==> config.mk <==
export PLATFORM = asap7
export DESIGN_NAME = div_clk_ctrl
export DESIGN_NICKNAME = d
export VERILOG_FILES = /design/src/rtl/div_clk_ctrl.sv
export SDC_FILE = /design/constraint.sdc
export NUM_CORES = 1
export LEC_CHECK = 0
export BUFFER_PORTS_ARGS = -buffer_cell BUFx2_ASAP7_75t_R
export CORE_ASPECT_RATIO = 1.4
export CORE_MARGIN = 1.2
export CORE_UTILIZATION = 40
export CORNER = WC
export CTS_BUF_LIST = BUFx4_ASAP7_75t_R BUFx8_ASAP7_75t_R
export CTS_CLUSTER_SIZE = 14
export DETAILED_ROUTE_END_ITERATION = 12
export PLACE_DENSITY_LB_ADDON = 0.05
export SKIP_CTS_REPAIR_TIMING = 1
export SLEW_MARGIN = 10
export SYNTH_ARGS = -nofsm -noshare
export SYNTH_HDL_FRONTEND = slang
export SYNTH_SLANG_ARGS = --single-unit
==> constraint.sdc <==
# times in ps, capacitances in fF
create_clock -name clk_in_i -period 1712 [get_ports clk_in_i]
set_clock_uncertainty 10 [all_clocks]
set_input_delay 85.6 -clock clk_in_i [delete_from_list [all_inputs] [get_ports clk_in_i]]
set_output_delay 85.6 -clock clk_in_i [all_outputs]
set_load 3 [all_outputs]
==> src/rtl/div_clk_ctrl.sv <==
// Run/stop and ratio controller for a divided clock with glitch-free start/stop.
// Optional DIV_CLK_CTRL_TICK_EN adds a registered tick_out_o pulse on every rising clk_out_o.
module div_clk_ctrl #(
  parameter int WIDTH        = 8,
  parameter int DEFAULT_HALF = 4
) (
  input  logic             clk_in_i,
  input  logic             rst_n_i,
  input  logic             en_i,
  input  logic [WIDTH-1:0] cfg_half_i,
  input  logic             cfg_valid_i,
  output logic             cfg_ready_o,
  output logic             clk_out_o,
  output logic             running_o,
  output logic [1:0]       state_o
`ifdef DIV_CLK_CTRL_TICK_EN
  ,
  output logic             tick_out_o
`endif
);

  typedef enum logic [1:0] {IDLE = 2'd0, RUN = 2'd1, STOP = 2'd2} state_t;

  state_t           state_q, state_d;
  logic [WIDTH-1:0] cnt_q, cnt_d;
  logic [WIDTH-1:0] half_act_q, half_act_d;
  logic [WIDTH-1:0] half_pend_q, half_pend_d;
  logic             pend_q, pend_d;
  logic             clk_q, clk_d;
  logic             accept, term, boundary, to_idle;
  logic [WIDTH-1:0] cfg_val;

  // Handshake: a config transfers on any edge where cfg_valid_i && cfg_ready_o.
  assign accept   = cfg_valid_i && !pend_q;
  assign cfg_val  = (cfg_half_i == '0) ? WIDTH'(1) : cfg_half_i;
  assign term     = (cnt_q == half_act_q - WIDTH'(1));
  assign boundary = term && clk_q;

  always_ff @(posedge clk_in_i or negedge rst_n_i) begin
    if (!rst_n_i) begin
      state_q     <= IDLE;
      cnt_q       <= '0;
      half_act_q  <= WIDTH'(DEFAULT_HALF);
      half_pend_q <= '0;
      pend_q      <= 1'b0;
      clk_q       <= 1'b0;
    end else begin
      state_q     <= state_d;
      cnt_q       <= cnt_d;
      half_act_q  <= half_act_d;
      half_pend_q <= half_pend_d;
      pend_q      <= pend_d;
      clk_q       <= clk_d;
    end
  end

  always_comb begin
    state_d     = state_q;
    cnt_d       = cnt_q;
    clk_d       = clk_q;
    half_act_d  = half_act_q;
    half_pend_d = half_pend_q;
    pend_d      = pend_q;
    to_idle     = 1'b0;
    case (state_q)
      IDLE: begin
        cnt_d = '0;
        clk_d = 1'b0;
        if (accept) half_act_d = cfg_val;
        if (en_i) begin
          state_d = RUN;
          clk_d   = 1'b1;
        end
      end
      RUN, STOP: begin
        // Stop only from a low level or at the falling edge, so no phase is cut short.
        if (!en_i && (!clk_q || boundary)) to_idle = 1'b1;
        else state_d = en_i ? RUN : STOP;
        if (term) begin
          cnt_d = '0;
          clk_d = ~clk_q;
          if (boundary && pend_q) begin
            half_act_d = half_pend_q;
            pend_d     = 1'b0;
          end
        end else begin
          cnt_d = cnt_q + WIDTH'(1);
        end
        if (accept) begin
          half_pend_d = cfg_val;
          pend_d      = 1'b1;
        end
        if (to_idle) begin
          state_d = IDLE;
          cnt_d   = '0;
          clk_d   = 1'b0;
          pend_d  = 1'b0;
          if (accept)      half_act_d = cfg_val;
          else if (pend_q) half_act_d = half_pend_q;
        end
      end
      default: state_d = IDLE;
    endcase
  end

  assign cfg_ready_o = !pend_q;
  assign clk_out_o   = clk_q;
  assign running_o   = (state_q != IDLE);
  assign state_o     = state_q;

`ifdef DIV_CLK_CTRL_TICK_EN
  logic tick_q;
  always_ff @(posedge clk_in_i or negedge rst_n_i) begin
    if (!rst_n_i) tick_q <= 1'b0;
    else          tick_q <= clk_d && !clk_q;
  end
  assign tick_out_o = tick_q;
`endif

endmodule
======== Word-level counts from Yosys, hierarchy flattened ========
Index checks and enable logic that the tools add are counted.
operators by class
  $add $sub $neg .......................... 2
  eq/ne operators ......................... 7
  muxes and demuxes ....................... 26
  bitwise gates (word level) .............. 1
  reduce and logical (&&, ||, !) cells .... 20
operator list
  kind                   number
  $mux W8                9
  $pmux W8 S2            2
  $mux W1                9
  $add A8 B1 Y8 const B  1
  $eq A8 B8 Y1           1
  $logic_not A8 Y1       1
  $mux W2                4
  $reduce_and A2 Y1      4
  $sub A8 B1 Y8 const B  1
  $ne A3 B3 Y1 const B   2
  $reduce_bool A3 Y1     2
  $logic_and A1 B1 Y1    4
  $ne A2 B2 Y1 const B   2
  $pmux W2 S2            1
  $reduce_bool A2 Y1     2
  $logic_not A1 Y1       3
  $reduce_and A3 Y1      1
  $eq A2 B1 Y1 const B   1
  $eq A2 B2 Y1 const B   1
  $logic_not A2 Y1       1
  $pmux W1 S2            1
  $reduce_or A2 Y1       1
  $logic_or A1 B1 Y1     1
  $not A1 Y1             1
storage, ports and cells
  register bits after elaboration ......... 28
  input bits .............................. 12
  output and inout bits ................... 5
  logic and storage cells ................. 62

======== Logic depth before layout (Yosys ltp) ========
Gate-level depths: netlist (run 1).
  depth after elaboration ................. 10
  mapped depth ............................ 9
  depth with buffers taken out ............ 8

======== Least setup slack after synthesis (run 1) ========
OpenSTA, ideal clock, no wires.
  path type ............................... reg2reg
  start ................................... register half_act_q[2]
  end ..................................... register half_act_q[0]
  setup time .............................. 34.1 ps
  arrival time ............................ 515.5 ps
  data required time ...................... 1,667.9 ps
  path slack .............................. 1,152.4 ps
  stages on the path, launching flop included .. 10
  buffers on the path ..................... 1
  clock period less this slack ............ 559.6 ps
  cells stage by stage .................... DFFASRHQNx1 -> AND5x2 -> AND3x1 -> XNOR2x2 -> OA211x2 -> OA21x2 -> BUFx6f -> OAI21x1 -> AND3x1 -> AO21x2
on the way
  longest elaborated chain between the ends .. 10
  elaborated cells between the ends (all ways) .. 14
  classes of those cells .................. add/sub: 1; eq/ne: 1; mux: 8; reduce/logical: 4
RTL lines
  element                 RTL line  source
  start, declared         26        logic [WIDTH-1:0] half_act_q, half_act_d;
  start signal, assigned  43        half_act_q <= WIDTH'(DEFAULT_HALF);
  start signal, assigned  50        half_act_q <= half_act_d;
  $sub A8 B1 Y8 *         36        assign term = (cnt_q == half_act_q - WIDTH'(1));
  $eq A8 B8 Y1 *          36
  $logic_and A1 B1 Y1     37        assign boundary = term && clk_q;
  $logic_and A1 B1 Y1     82        if (boundary && pend_q) begin
  $mux W8                 82
  $mux W8                 79        if (term) begin
  $mux W8                 99        else if (pend_q) half_act_d = half_pend_q;
  $mux W8                 98        if (accept) half_act_d = cfg_val;
  $mux W8 *               93        if (to_idle) begin
  $pmux W8 S2 *           65        case (state_q)
Mark *: on every way between the ends. The rest lies on a longest branch, timed or not. The select of a mux whose other input is x is not followed.
A chain may end at the register's enable or synchronous reset.

======== Worst setup path after layout (run 1) ========
Same ends and word-level chain as after synthesis.

==> out/qor.yml, run 1 <==
drt:
  wirelength_um: 481
  m3_wirelength_um: 270
  vias_per_cell: 5.88
  drc: 0
  wl_per_cell_um: 1.65
  drt_iter0_markers: 31
  num_vias: 1718
  wl_m2_um: 175
  m4WireLength_um: 23
  drt_pass1_iterations: 3
  antenna_left: 0
floorplan:
  row_count: 34
  die_y_um: 11.8
  core-area_um2: 61.5
  initial_core_util_pct: 41.4
  dieArea_um2: 108
  die_w_um: 9.14
  num_io_pins: 17
clock_network:
  cts_sinks: 28
  cts_tree: "built"
  root_buffer: "BUFx4"
  clk_latency_ps: 81
  cts_max_level: 1
  clock_path_buffers: 2
  cts_buffers: 3
  path_clk_slew_ps: 45
timing:
  setup_viol: 0
  rsz0062_at_grt: "false"
  hold_violations: 0
  worst-slew-pin-transition_ps: 238
  finalCritPeriodShare_pct: 34.0
  period_needed_ps: 582
  setup_tns_ps: 0
  fmax_mhz: 1720
  slew_headroom_pct: 25.5
  slew_violations: 0
critical_path:
  crit_path_max_incr_delay_ps: 122
  cp.arrival_ps: 626
  cpMaxStageDelayCell: "DFFASRHQNx1"
  critical_path_class: "flop to flop"
  end_kind: "flop"
  crit_path_start_kind: "flop"
  timing.rr.start: "half_act_q[2]"
  path_cells: "AND5x2 -> AND3x1 -> XNOR2x2 -> OA211x2 -> OA21x2 -> OAI21x1 -> AND3x1 -> AO21x2"
  cp_data_required_time_ps: 1756
  worstSetupStartpoint: "half_act_q[2]"
  timing.critical_path.mode_cell: "AND3x1"
  crit_fanout: 11
place:
  placed_area_um2: 29.4
  portBuffers: 16
  place_congestion: 0.551
  dp_hpwl_um: 369
yosys:
  synth_cells: 181
  yosys.area_share.xor_xnor_pct: 10.3
  synth_simple_gate_area_share_pct: 25.0
  synth_comb_area_leader: "simple AND/OR/NAND/NOR gates"
  synthAdderAreaFrac_pct: 0
  ys_ff_latch: 28
  syn_area_um2: 25.4
  ys_types: 30
  yosysSeqAreaShare_pct: 41.7
  yosysWarnings: 1
  synth_compound_area_share_pct: 17.6
  synth_area_per_cell_um2: 0.140
global_routing:
  grtUsageTotal_pct: 5.62
  first_global_vias: 1673
  grt_pass1_wl_um: 792
  gr-total-overflow: 0
  grt_max_degree: 29
cells_and_area:
  layout-drive-gt1-share_pct: 25.9
  fin_area_um2: 29.8
  final_nets: 237
  seqCellArea_um2: 10.6
  fill_cells: 333
  num_antenna_cells: 0
  area_growth_pct: 17.1
  multi_input_area_um2: 13.4
hold_path:
  hold_class: "input pin to asynchronous set/reset pin"
power_and_ir_drop:
  p_leak_uw: 0.247
  power.density_mw_per_mm2: 2370
  ir_drop_uv: 424
job:
  cap_violations: 0
status:
  status: "completed"
[area by class of cell]
type / instances / share of cell area [%]
Multi-Input combinational cell: 126 / 45.2
Sequential cell: 28 / 35.7
Tap cell: 68 / 6.66
Tie cell: 28 / 4.11
Timing Repair Buffer: 16 / 3.92
Inverter: 22 / 3.23
Clock buffer: 3 / 1.03
Clock inverter: 1 / 0.245
[final timing paths]
| check | to | slack [ps] | depth (start not counted) |
|---|---|---|---|
| min in group clk_in_i | half_pend_q[2] | 23 | 2 |
| max | half_act_q[0] | 1130 | 8 |
| min reg2reg | half_pend_q[0] | 96 | 2 |
| min | cnt_q[2] | 22 | 1 |
| max reg2reg | half_act_q[0] | 1130 | 8 |
| max in group asynchronous | half_act_q[2] | 1580 | 1 |
[metal layers]
layer	GRT usage [%]	vias up	share of wire (%)
M2	11.4	967	36
M1	-	670	-
M5	1.37	0	2.5
M7	0	-	0
M3	13.2	67	56
M6	0	0	0
M4	0.956	14	4.8
[placed cells by master, fill, tap and decap left out, types with 4 or more instances in the layout]
cell         count
OR3x1            5
XNOR2x2          6
BUFx2           16
AND3x1          22
AND2x2           6
DFFASRHQNx1     28
OAI21x1          5
NOR2x1          15
AO21x1          12
OA211x2          4
INVx1           22
AO32x1           6
TIEHIx1         28
AO21x2           7
NAND2x1         10
XOR2x2           7
[through the flow]
stage	utilization [%]	cells	total power, uW	hold slack (ps)	setup WS [ps]
floorplan	-	208	59.1	32.8	1152
global placement	47.8	288	63.1	97.4	1144
detailed placement	47.8	288	63.6	96.3	1136
CTS	48.4	292	71.0	22.5	1130
global route	48.4	292	73.9	19.5	1110
finish	48.4	292	70.6	22.2	1130
[kinds of logic after synthesis]
logic type | Yosys count
other | 1
flip-flops | 28
AO/OA/AOI/OAI | 42
AND/OR/NAND/NOR | 68
buffers and inverters | 26
XOR/XNOR | 16
[where the power goes]
part / leakage [uW] / internal (uW) / switching [uW]
registers: 0.0609 / 20.3 / 6.14
clock network: 0.00601 / 2.70 / 4.69
logic: 0.180 / 19.8 / 16.7
[synthesized netlist by cell type (all sizes together)]
cell       number  area share, %
TIEHI           1           0.17
NOR2           15            5.2
OA211           4            1.8
AND2            6            2.1
INV            22            3.8
AO221           1           0.57
AOI21           2           0.92
AO22            1           0.52
DFFASRHQN      28             42
OR5             1           0.46
AO32            6            2.8
OR4             1           0.40
OA21            3            1.2
NAND2          11            4.0
AND5            1            1.1
XOR2            7            4.4
AND4            2           0.80
BUF             4            1.4
OR2             3            1.0
NOR3            1           0.63
AND3           22            7.6
OAI21           5            2.3
AOI22           1           0.57
OR3             5            1.7
AO21           19            6.9
XNOR2           9            5.8
[registers in the layout, indices dropped and copies added (netlist names)]
register and cells:
half_pend_q 8, clk_out_o 1, pend_q 1, state_o 2
half_act_q 8, cnt_q 8
[critical path, delay by kind of cell, from the launching register on]
kind             cells  cell delay, ps
AO/OA/AOI/OAI        4             187
AND/OR/NAND/NOR      3             173
XOR/XNOR             1              63
flip-flops           1             122
No activity file was read; power rests on OpenSTA's default activity.
==> inputs of run 2 (changes only) <==
ABC_AREA = 1   (was not set)
clock period = 550 ps   (was 1712 ps; I/O delays follow)
==> run 2 against run 1 <==
  * The run now ends with hold timing, setup timing unresolved
  * Setup slack lost 1200 ps
  * Hold slack lost 23 ps
  * Critical path depth grew 6
  * Sequential cell count is the same
  * Total power grew to 5.7 times the previous value
  * Combinational power grew to 8.1 times the previous value
  * Sequential share of layout area shrank 13 points
  * Clock-buffer cell count grew 1
  * Register-to-register slack lost 1200 ps
  * Non-clock buffer count grew 85
  * Sequential power grew to 3.0 times the previous value
  * Critical path type unchanged
  * Largest power group unchanged
==> out/qor.yml, run 2 <==
status:
  status: "complete, but fails checks"  # was completed
  violations: "hold timing, setup timing"
power_and_ir_drop:
  sw_frac_of_total_pct: 47.2  # was 39.0%
  power_uw: 404  # was 70.6 uW
  p_leak_uw: 0.452  # was 0.247 uW
  p_int_uw: 213  # was 42.8 uW
  p_sw_uw: 191  # was 27.6 uW
  power.density_mw_per_mm2: 8620  # was 2370 mW/mm2
  pwr-share-clk_pct: 6.6  # was 10.5%
  comb_power_share_pct: 73.5  # was 52.0%
  ir_drop_uv: 2240  # was 424 uV
  seqPwrFrac_pct: 19.8  # was 37.5%
yosys:
  yosys.area_share.xor_xnor_pct: 3.56  # was 10.3%
  yosysWarnings: 1  # unchanged
  synth_comb_area_leader: "simple AND/OR/NAND/NOR gates"  # unchanged
  async_flop_share_pct: 100  # unchanged
  syn_area_um2: 36.0  # was 25.4 um2
  synth_ff_type: "DFFASRHQNx1"  # unchanged
  synth_top_area_share_pct: 29.4  # was 41.7%
  yosysSeqAreaShare_pct: 29.4  # was 41.7%
  synth_compound_area_share_pct: 27.5  # was 17.6%
  ys_types: 28  # was 30
  ys_ff_latch: 28  # unchanged
  synth_top_area_cell: "DFFASRHQNx1"  # unchanged
  synthAdderAreaFrac_pct: 0  # unchanged
  synth_simple_gate_area_share_pct: 30.4  # was 25.0%
  synthTopCellsByCount: "47 x INVx1, 37 x NOR2x1, 31 x OAI21x1"  # was 28 x DFFASRHQNx1, 22 x AND3x1, 22 x INVx1
  netlist_top_cells_area: "DFFASRHQNx1 29%, OAI21x1 10%, NOR2x1 9.0%"  # was DFFASRHQNx1 42%, AND3x1 7.6%, NOR2x1 5.2%
  synth_area_per_cell_um2: 0.124  # was 0.140 um2
  post-synth-top-count-cell: "INVx1"  # was DFFASRHQNx1
  synth_cells: 291  # was 181
drt:
  drt_pass1_iterations: 2  # was 3
  drc: 0  # unchanged
  vias_per_cell: 5.65  # was 5.88
  wl_per_cell_um: 1.55  # was 1.65 um
  wirelength_um: 759  # was 481 um
  num_vias: 2772  # was 1,718
  antenna_left: 0  # unchanged
  drt_iter0_markers: 35  # was 31
cells_and_area:
  final_nets: 422  # was 237
  top_regs: "cnt_q x8, half_act_q x8, half_pend_q x8"  # unchanged
  mostFrequentLayoutCell: "BUFx2"
  area_growth_pct: 30.1  # was 17.1%
  layout-drive-gt1-share_pct: 32.8  # was 25.9%
  final_cells: 491  # was 292
  utilization_pct: 53.4  # was 48.4%
  layout_common_cells: "84 x BUFx2, 46 x INVx1, 35 x NOR2x1"  # was 28 x DFFASRHQNx1, 28 x TIEHIx1, 22 x INVx1, 22 x AND3x1, 16 x BUFx2
  num_antenna_cells: 0  # unchanged
timing:
  rsz0062_at_grt: "true"  # was false
  slew_violations: 0  # unchanged
  timing.hold.ws_ps: -0.378  # was 22.2 ps
  slew_headroom_pct: 51.7  # was 25.5%
  worst-slew-pin-transition_ps: 154  # was 238 ps
  finalCritPeriodShare_pct: 105  # was 34.0%
  fmax_mhz: 1730  # was 1720 MHz
  setup_viol: 13  # was 0
  setup_tns_ps: -234  # was 0 ps
  period_needed_ps: 579  # was 582 ps
  hold_violations: 7  # was 0
  setup_ws_ps: -28.9  # was 1130 ps
global_routing:
  gr-total-overflow: 0  # unchanged
  grt_max_degree: 29  # unchanged
  first_global_vias: 2619  # was 1,673
  grt_pass1_wl_um: 1240  # was 792 um
  grtUsageTotal_pct: 6.82  # was 5.62%
clock_network:
  path_clk_slew_ps: 42  # was 45 ps
  clk_latency_ps: 81  # about the same
  cts_tree: "built"  # unchanged
  cts_max_level: 1  # unchanged
  clock_path_buffers: 2  # unchanged
  root_buffer: "BUFx4"  # unchanged
  cts_sinks: 28  # unchanged
  cts_buffers: 3  # unchanged
floorplan:
  row_count: 41  # was 34
  num_io_pins: 17  # unchanged
  dieArea_um2: 142  # was 108 um2
  initial_core_util_pct: 41.0  # was 41.4%
  die_w_um: 10.4  # was 9.14 um
  core-area_um2: 87.9  # was 61.5 um2
  die_y_um: 13.6  # was 11.8 um
critical_path:
  path_cells: "BUFx3 -> NAND3x2 -> NOR2x2 -> AOI21x1 -> NOR2x1 -> BUFx2 -> XOR2x2 -> NAND3x1 -> BUFx2 -> AOI21x1 -> NOR2x1 -> OAI21x1 -> NAND2x1 -> NAND2x2"  # was AND5x2 -> AND3x1 -> XNOR2x2 -> OA211x2 -> OA21x2 -> OAI21x1 -> AND3x1 -> AO21x2
  crit_fanout: 7  # was 11
  cp.arrival_ps: 625  # was 626 ps
  critical_path_class: "flop to flop"  # unchanged
  end_kind: "flop"  # unchanged
  crit_path_start_kind: "flop"  # unchanged
  reg2reg_to: "half_act_q[7]"  # was half_act_q[0]
  crit_path_max_incr_delay_ps: 100  # was 122 ps
  reg2reg_slack_ps: -29  # was 1130 ps
  cpMaxStageDelayCell: "DFFASRHQNx1"  # unchanged
  cp_data_required_time_ps: 596  # was 1756 ps
  timing.rr.start: "half_act_q[1]"  # was half_act_q[2]
  r2r_cells: 14  # was 8
place:
  portBuffers: 16  # unchanged
  place_congestion: 0.555  # was 0.551
  dp_hpwl_um: 606  # was 369 um
  placed_cells_incl_taps: 462  # was 288
  pre_cts_slack_ps: -64.1  # was 1136 ps
hold_path:
  hold_class: "input pin to asynchronous set/reset pin"  # unchanged
job:
  cap_violations: 0  # unchanged
==> run 2: changes by cell type after synthesis, sizes merged, moves of 17 or more <==
cell   before  now
AOI21       2   27
NOR2       15   41
NAND2      11   28
AND3       22    4
INV        22   47
OAI21       5   31
==> run 2: metal layers <==
metal | GRT usage [%] | wire length, um | vias up
M3 | 16.5 | 436 | 97
M4 | 1.21 | 35 | 14
M2 | 13.4 | 275 | 1508
M6 | 0 | 0 | 0
M1 | - | - | 1153
M7 | 0 | 0 | -
M5 | 1.48 | 12 | 0
==> run 2: critical path: cells and delay by family (launching register included) <==
kind                   cells  cell delay (ps)
AND/OR/NAND/NOR            7              204
XOR/XNOR                   1               49
AO/OA/AOI/OAI              3               74
flip-flops                 1              100
buffers and inverters      3              115
==> run 2: worst max path at each step <==
stage               endpoint           from  cells after the start  slack (ps)
2_1_floorplan  half_act_q[7]  half_act_q[0]                     12         -73
3_3_place_gp   half_act_q[7]  half_act_q[1]                     14         -61
3_5_place_dp   half_act_q[7]  half_act_q[1]                     14         -64
4_1_cts        half_act_q[7]  half_act_q[1]                     14         -69
5_1_grt        half_act_q[7]  half_act_q[1]                     14         -50
6_report       half_act_q[7]  half_act_q[1]                     14         -29
==> run 2: kinds of logic after synthesis <==
group,after synthesis
AO/OA/AOI/OAI,87
XOR/XNOR,8
buffers and inverters,61
flip-flops,28
other,1
AND/OR/NAND/NOR,106
==> run 2: layout make-up <==
class                      count  area (um2)
timing repair buffer         101        7.84
fill                         519        41.0
clock buffer                   4       0.481
tie                           28        1.22
tap                           82        2.39
sequential                    28        10.6
multi-input combinational    201        22.3
inverter                      47        2.07
==> run 2: power groups by stage <==
stage | Combinational (uW) | Clock [uW] | Sequential, uW
2_1_floorplan | 205 | 0 | 84.4
5_1_grt | 313 | 28.9 | 81.7
6_report | 297 | 26.9 | 80.2
3_5_place_dp | 284 | 0 | 83.7
3_3_place_gp | 283 | 0 | 83.5
4_1_cts | 285 | 27.4 | 82.4
==> run 2: metrics by stage <==
step	hold slack (ps)	instance area [um2]
finish	-0.378	46.9
global route	2.14	46.9
CTS	-35.7	44.8
detailed placement	58.7	44.4
global placement	57.8	44.4
floorplan	-25.3	37.4
==> inputs of run 3 (changes only) <==
GPL_ROUTABILITY_DRIVEN = 0   (was not set)
SETUP_SLACK_MARGIN = 5.0   (was not set)
==> run 3 against run 2 <==
  * The flow finishes with violations (setup timing)
  * Register-to-register slack about the same
  * Die area unchanged
  * Global-route usage fell by 0.12 points
  * Largest power group unchanged
==> out/qor.yml, run 3 (synthesis gave the netlist of run 2 again) <==
timing:
  setup_viol: 13  # unchanged
  slew_headroom_pct: 38.1  # was 51.7%
  period_needed_ps: 578  # was 579 ps
  worst-slew-pin-transition_ps: 198  # was 154 ps
  setup_ws_ps: -27.6  # was -28.9 ps
  hold_violations: 0  # was 7
  fmax_mhz: 1730  # about the same
  slew_violations: 0  # unchanged
  timing.hold.ws_ps: 3.39  # was -0.378 ps
  rsz0062_at_grt: "true"  # unchanged
  finalCritPeriodShare_pct: 105  # about the same
  setup_tns_ps: -197  # was -234 ps
clock_network:
  cts_buffers: 3  # unchanged
  clk_latency_ps: 83  # was 81 ps
  cts_max_level: 1  # unchanged
  cts_sinks: 28  # unchanged
  cts_tree: "built"  # unchanged
  root_buffer: "BUFx4"  # unchanged
  clock_path_buffers: 2  # unchanged
  path_clk_slew_ps: 44  # was 42 ps
power_and_ir_drop:
  power.density_mw_per_mm2: 8650  # was 8620 mW/mm2
  p_leak_uw: 0.461  # was 0.452 uW
  p_int_uw: 214  # was 213 uW
  p_sw_uw: 195  # was 191 uW
  seqPwrFrac_pct: 19.6  # was 19.8%
  pwr-share-clk_pct: 5.9  # was 6.6%
  ir_drop_uv: 2300  # was 2240 uV
  comb_power_share_pct: 74.6  # was 73.5%
  sw_frac_of_total_pct: 47.5  # was 47.2%
critical_path:
  cp_data_required_time_ps: 599  # was 596 ps
  crit_path_max_incr_delay_ps: 100  # about the same
  path_cells: "BUFx3 -> NAND3x2 -> BUFx3 -> NOR2x2 -> BUFx2 -> NAND3x1 -> NAND2x1 -> NOR3x1 -> NAND3x1 -> BUFx3 -> AOI21x1 -> NOR2x1 -> OAI21x1 -> NAND2x1 -> NAND2x2"  # was BUFx3 -> NAND3x2 -> NOR2x2 -> AOI21x1 -> NOR2x1 -> BUFx2 -> XOR2x2 -> NAND3x1 -> BUFx2 -> AOI21x1 -> NOR2x1 -> OAI21x1 -> NAND2x1 -> NAND2x2
  end_kind: "flop"  # unchanged
  cpMaxStageDelayCell: "DFFASRHQNx1"  # unchanged
  critPathBufInv: 4  # was 3
  crit_fanout: 6  # was 7
  timing.critical_path.mode_cell: "BUFx3"
  cp.arrival_ps: 627  # was 625 ps
  critPathTopFamily: "simple AND/OR/NAND/NOR gates"  # unchanged
  crit_path_start_kind: "flop"  # unchanged
  critical_path_class: "flop to flop"  # unchanged
hold_path:
  hold_class: "input pin to asynchronous set/reset pin"  # unchanged
floorplan:
  die_y_um: 13.6  # unchanged
  dieArea_um2: 142  # unchanged
  die_w_um: 10.4  # unchanged
  row_count: 41  # unchanged
  num_io_pins: 17  # unchanged
  core-area_um2: 87.9  # unchanged
  initial_core_util_pct: 41.0  # unchanged
status:
  status: "complete, but fails checks"  # unchanged
  violations: "setup timing"  # was hold timing, setup timing
global_routing:
  gr-total-overflow: 0  # unchanged
  grt_max_degree: 29  # unchanged
  grt_pass1_wl_um: 1220  # was 1240 um
  first_global_vias: 2586  # was 2,619
  grtUsageTotal_pct: 6.70  # was 6.82%
job:
  cap_violations: 0  # unchanged
drt:
  wirelength_um: 743  # was 759 um
  drt_iter0_markers: 13  # was 35
  num_vias: 2747  # was 2,772
  m4WireLength_um: 27  # was 35 um
  m3_wirelength_um: 432  # was 436 um
  wl_per_cell_um: 1.51  # was 1.55 um
  drc: 0  # unchanged
  drt_pass1_iterations: 3  # was 2
  vias_per_cell: 5.57  # was 5.65
  antenna_left: 0  # unchanged
  wl_m2_um: 266  # was 275 um
cells_and_area:
  layout_common_cells: "82 x BUFx2, 45 x INVx1, 35 x NOR2x1"  # was 84 x BUFx2, 46 x INVx1, 35 x NOR2x1
  top_regs: "cnt_q x8, half_act_q x8, half_pend_q x8"  # unchanged
  area_growth_pct: 31.3  # was 30.1%
  final_nets: 424  # was 422
  num_antenna_cells: 0  # unchanged
  layout-drive-gt1-share_pct: 33.6  # was 32.8%
  mostFrequentLayoutCell: "BUFx2"  # unchanged
place:
  dp_hpwl_um: 603  # was 606 um
  portBuffers: 16  # unchanged
-- run 3: changes by cell type in the layout (fill, tap and decap cells not counted) --
cell	before	now
BUFx6f	4	7
BUFx2	84	82
BUFx3	13	14
BUFx8	1	0
INVx1	46	45
INVx2	1	2
INVx3	0	1
NAND3x1	8	7
NAND3x2	1	2
-- run 3: worst reg2reg max path, stage delays in order (launching register included) --
cell and delay, ps:
DFFASRHQNx1 100, BUFx3 39, NAND3x2 44, BUFx3 44, NOR2x2 17, BUFx2 31, NAND3x1 19, NAND2x1 23
NOR3x1 34, NAND3x1 37, BUFx3 39, AOI21x1 26, NOR2x1 25, OAI21x1 25, NAND2x1 23, NAND2x2 19
-- run 3: power by group through the flow --
stage | combinational (uW) | clock (uW) | sequential (uW)
after CTS | 284 | 24.5 | 82.4
final | 305 | 24.0 | 80.1
after global placement | 282 | 0 | 83.5
after floorplan | 205 | 0 | 84.4
after detailed placement | 283 | 0 | 83.7
after global routing | 322 | 26.0 | 81.5
-- run 3: path summary, 6_finish.rpt --
path,startpoint,end,slack [ps],depth (start not counted)
min,rst_n_i,half_act_q[2],3,5
max in group asynchronous,rst_n_i,half_act_q[4],424,5
max,half_act_q[0],half_act_q[7],-28,15
max reg2reg,half_act_q[0],half_act_q[7],-28,15
min in group clk_in_i,cfg_half_i[6],half_pend_q[6],13,4
min reg2reg,half_pend_q[0],half_pend_q[0],96,2
-- run 3: cell type report --
class,instances,area [um2]
Tie cell,28,1.22
Sequential cell,28,10.6
Inverter,47,2.08
Clock inverter,1,0.0729
Tap cell,82,2.39
Clock buffer,3,0.306
Multi-Input combinational cell,201,22.4
Timing Repair Buffer,103,8.22
Fill cell,544,40.5
-- run 3: routing by layer --
| layer | track usage (%) | vias up | share of wire (%) |
|---|---|---|---|
| M7 | 0 | - | 0 |
| M6 | 0 | 0 | 0 |
| M5 | 1.68 | 0 | 2.2 |
| M4 | 1.18 | 13 | 3.6 |
| M3 | 16.2 | 60 | 58 |
| M2 | 13.0 | 1518 | 36 |
| M1 | - | 1156 | - |
-- run 3: through the flow --
| step | setup WS [ps] | cell area (um2) | instances | power (uW) | utilization, % |
|---|---|---|---|---|---|
| after floorplan | -73.2 | 37.4 | 318 | 290 | - |
| after global placement | -61.3 | 44.2 | 460 | 366 | 50.3 |
| after detailed placement | -66.2 | 44.2 | 460 | 367 | 50.3 |
| after CTS | -68.3 | 44.6 | 464 | 391 | 50.8 |
| after global routing | -48.4 | 47.3 | 493 | 429 | 53.9 |
| final | -27.6 | 47.3 | 493 | 409 | 53.9 |
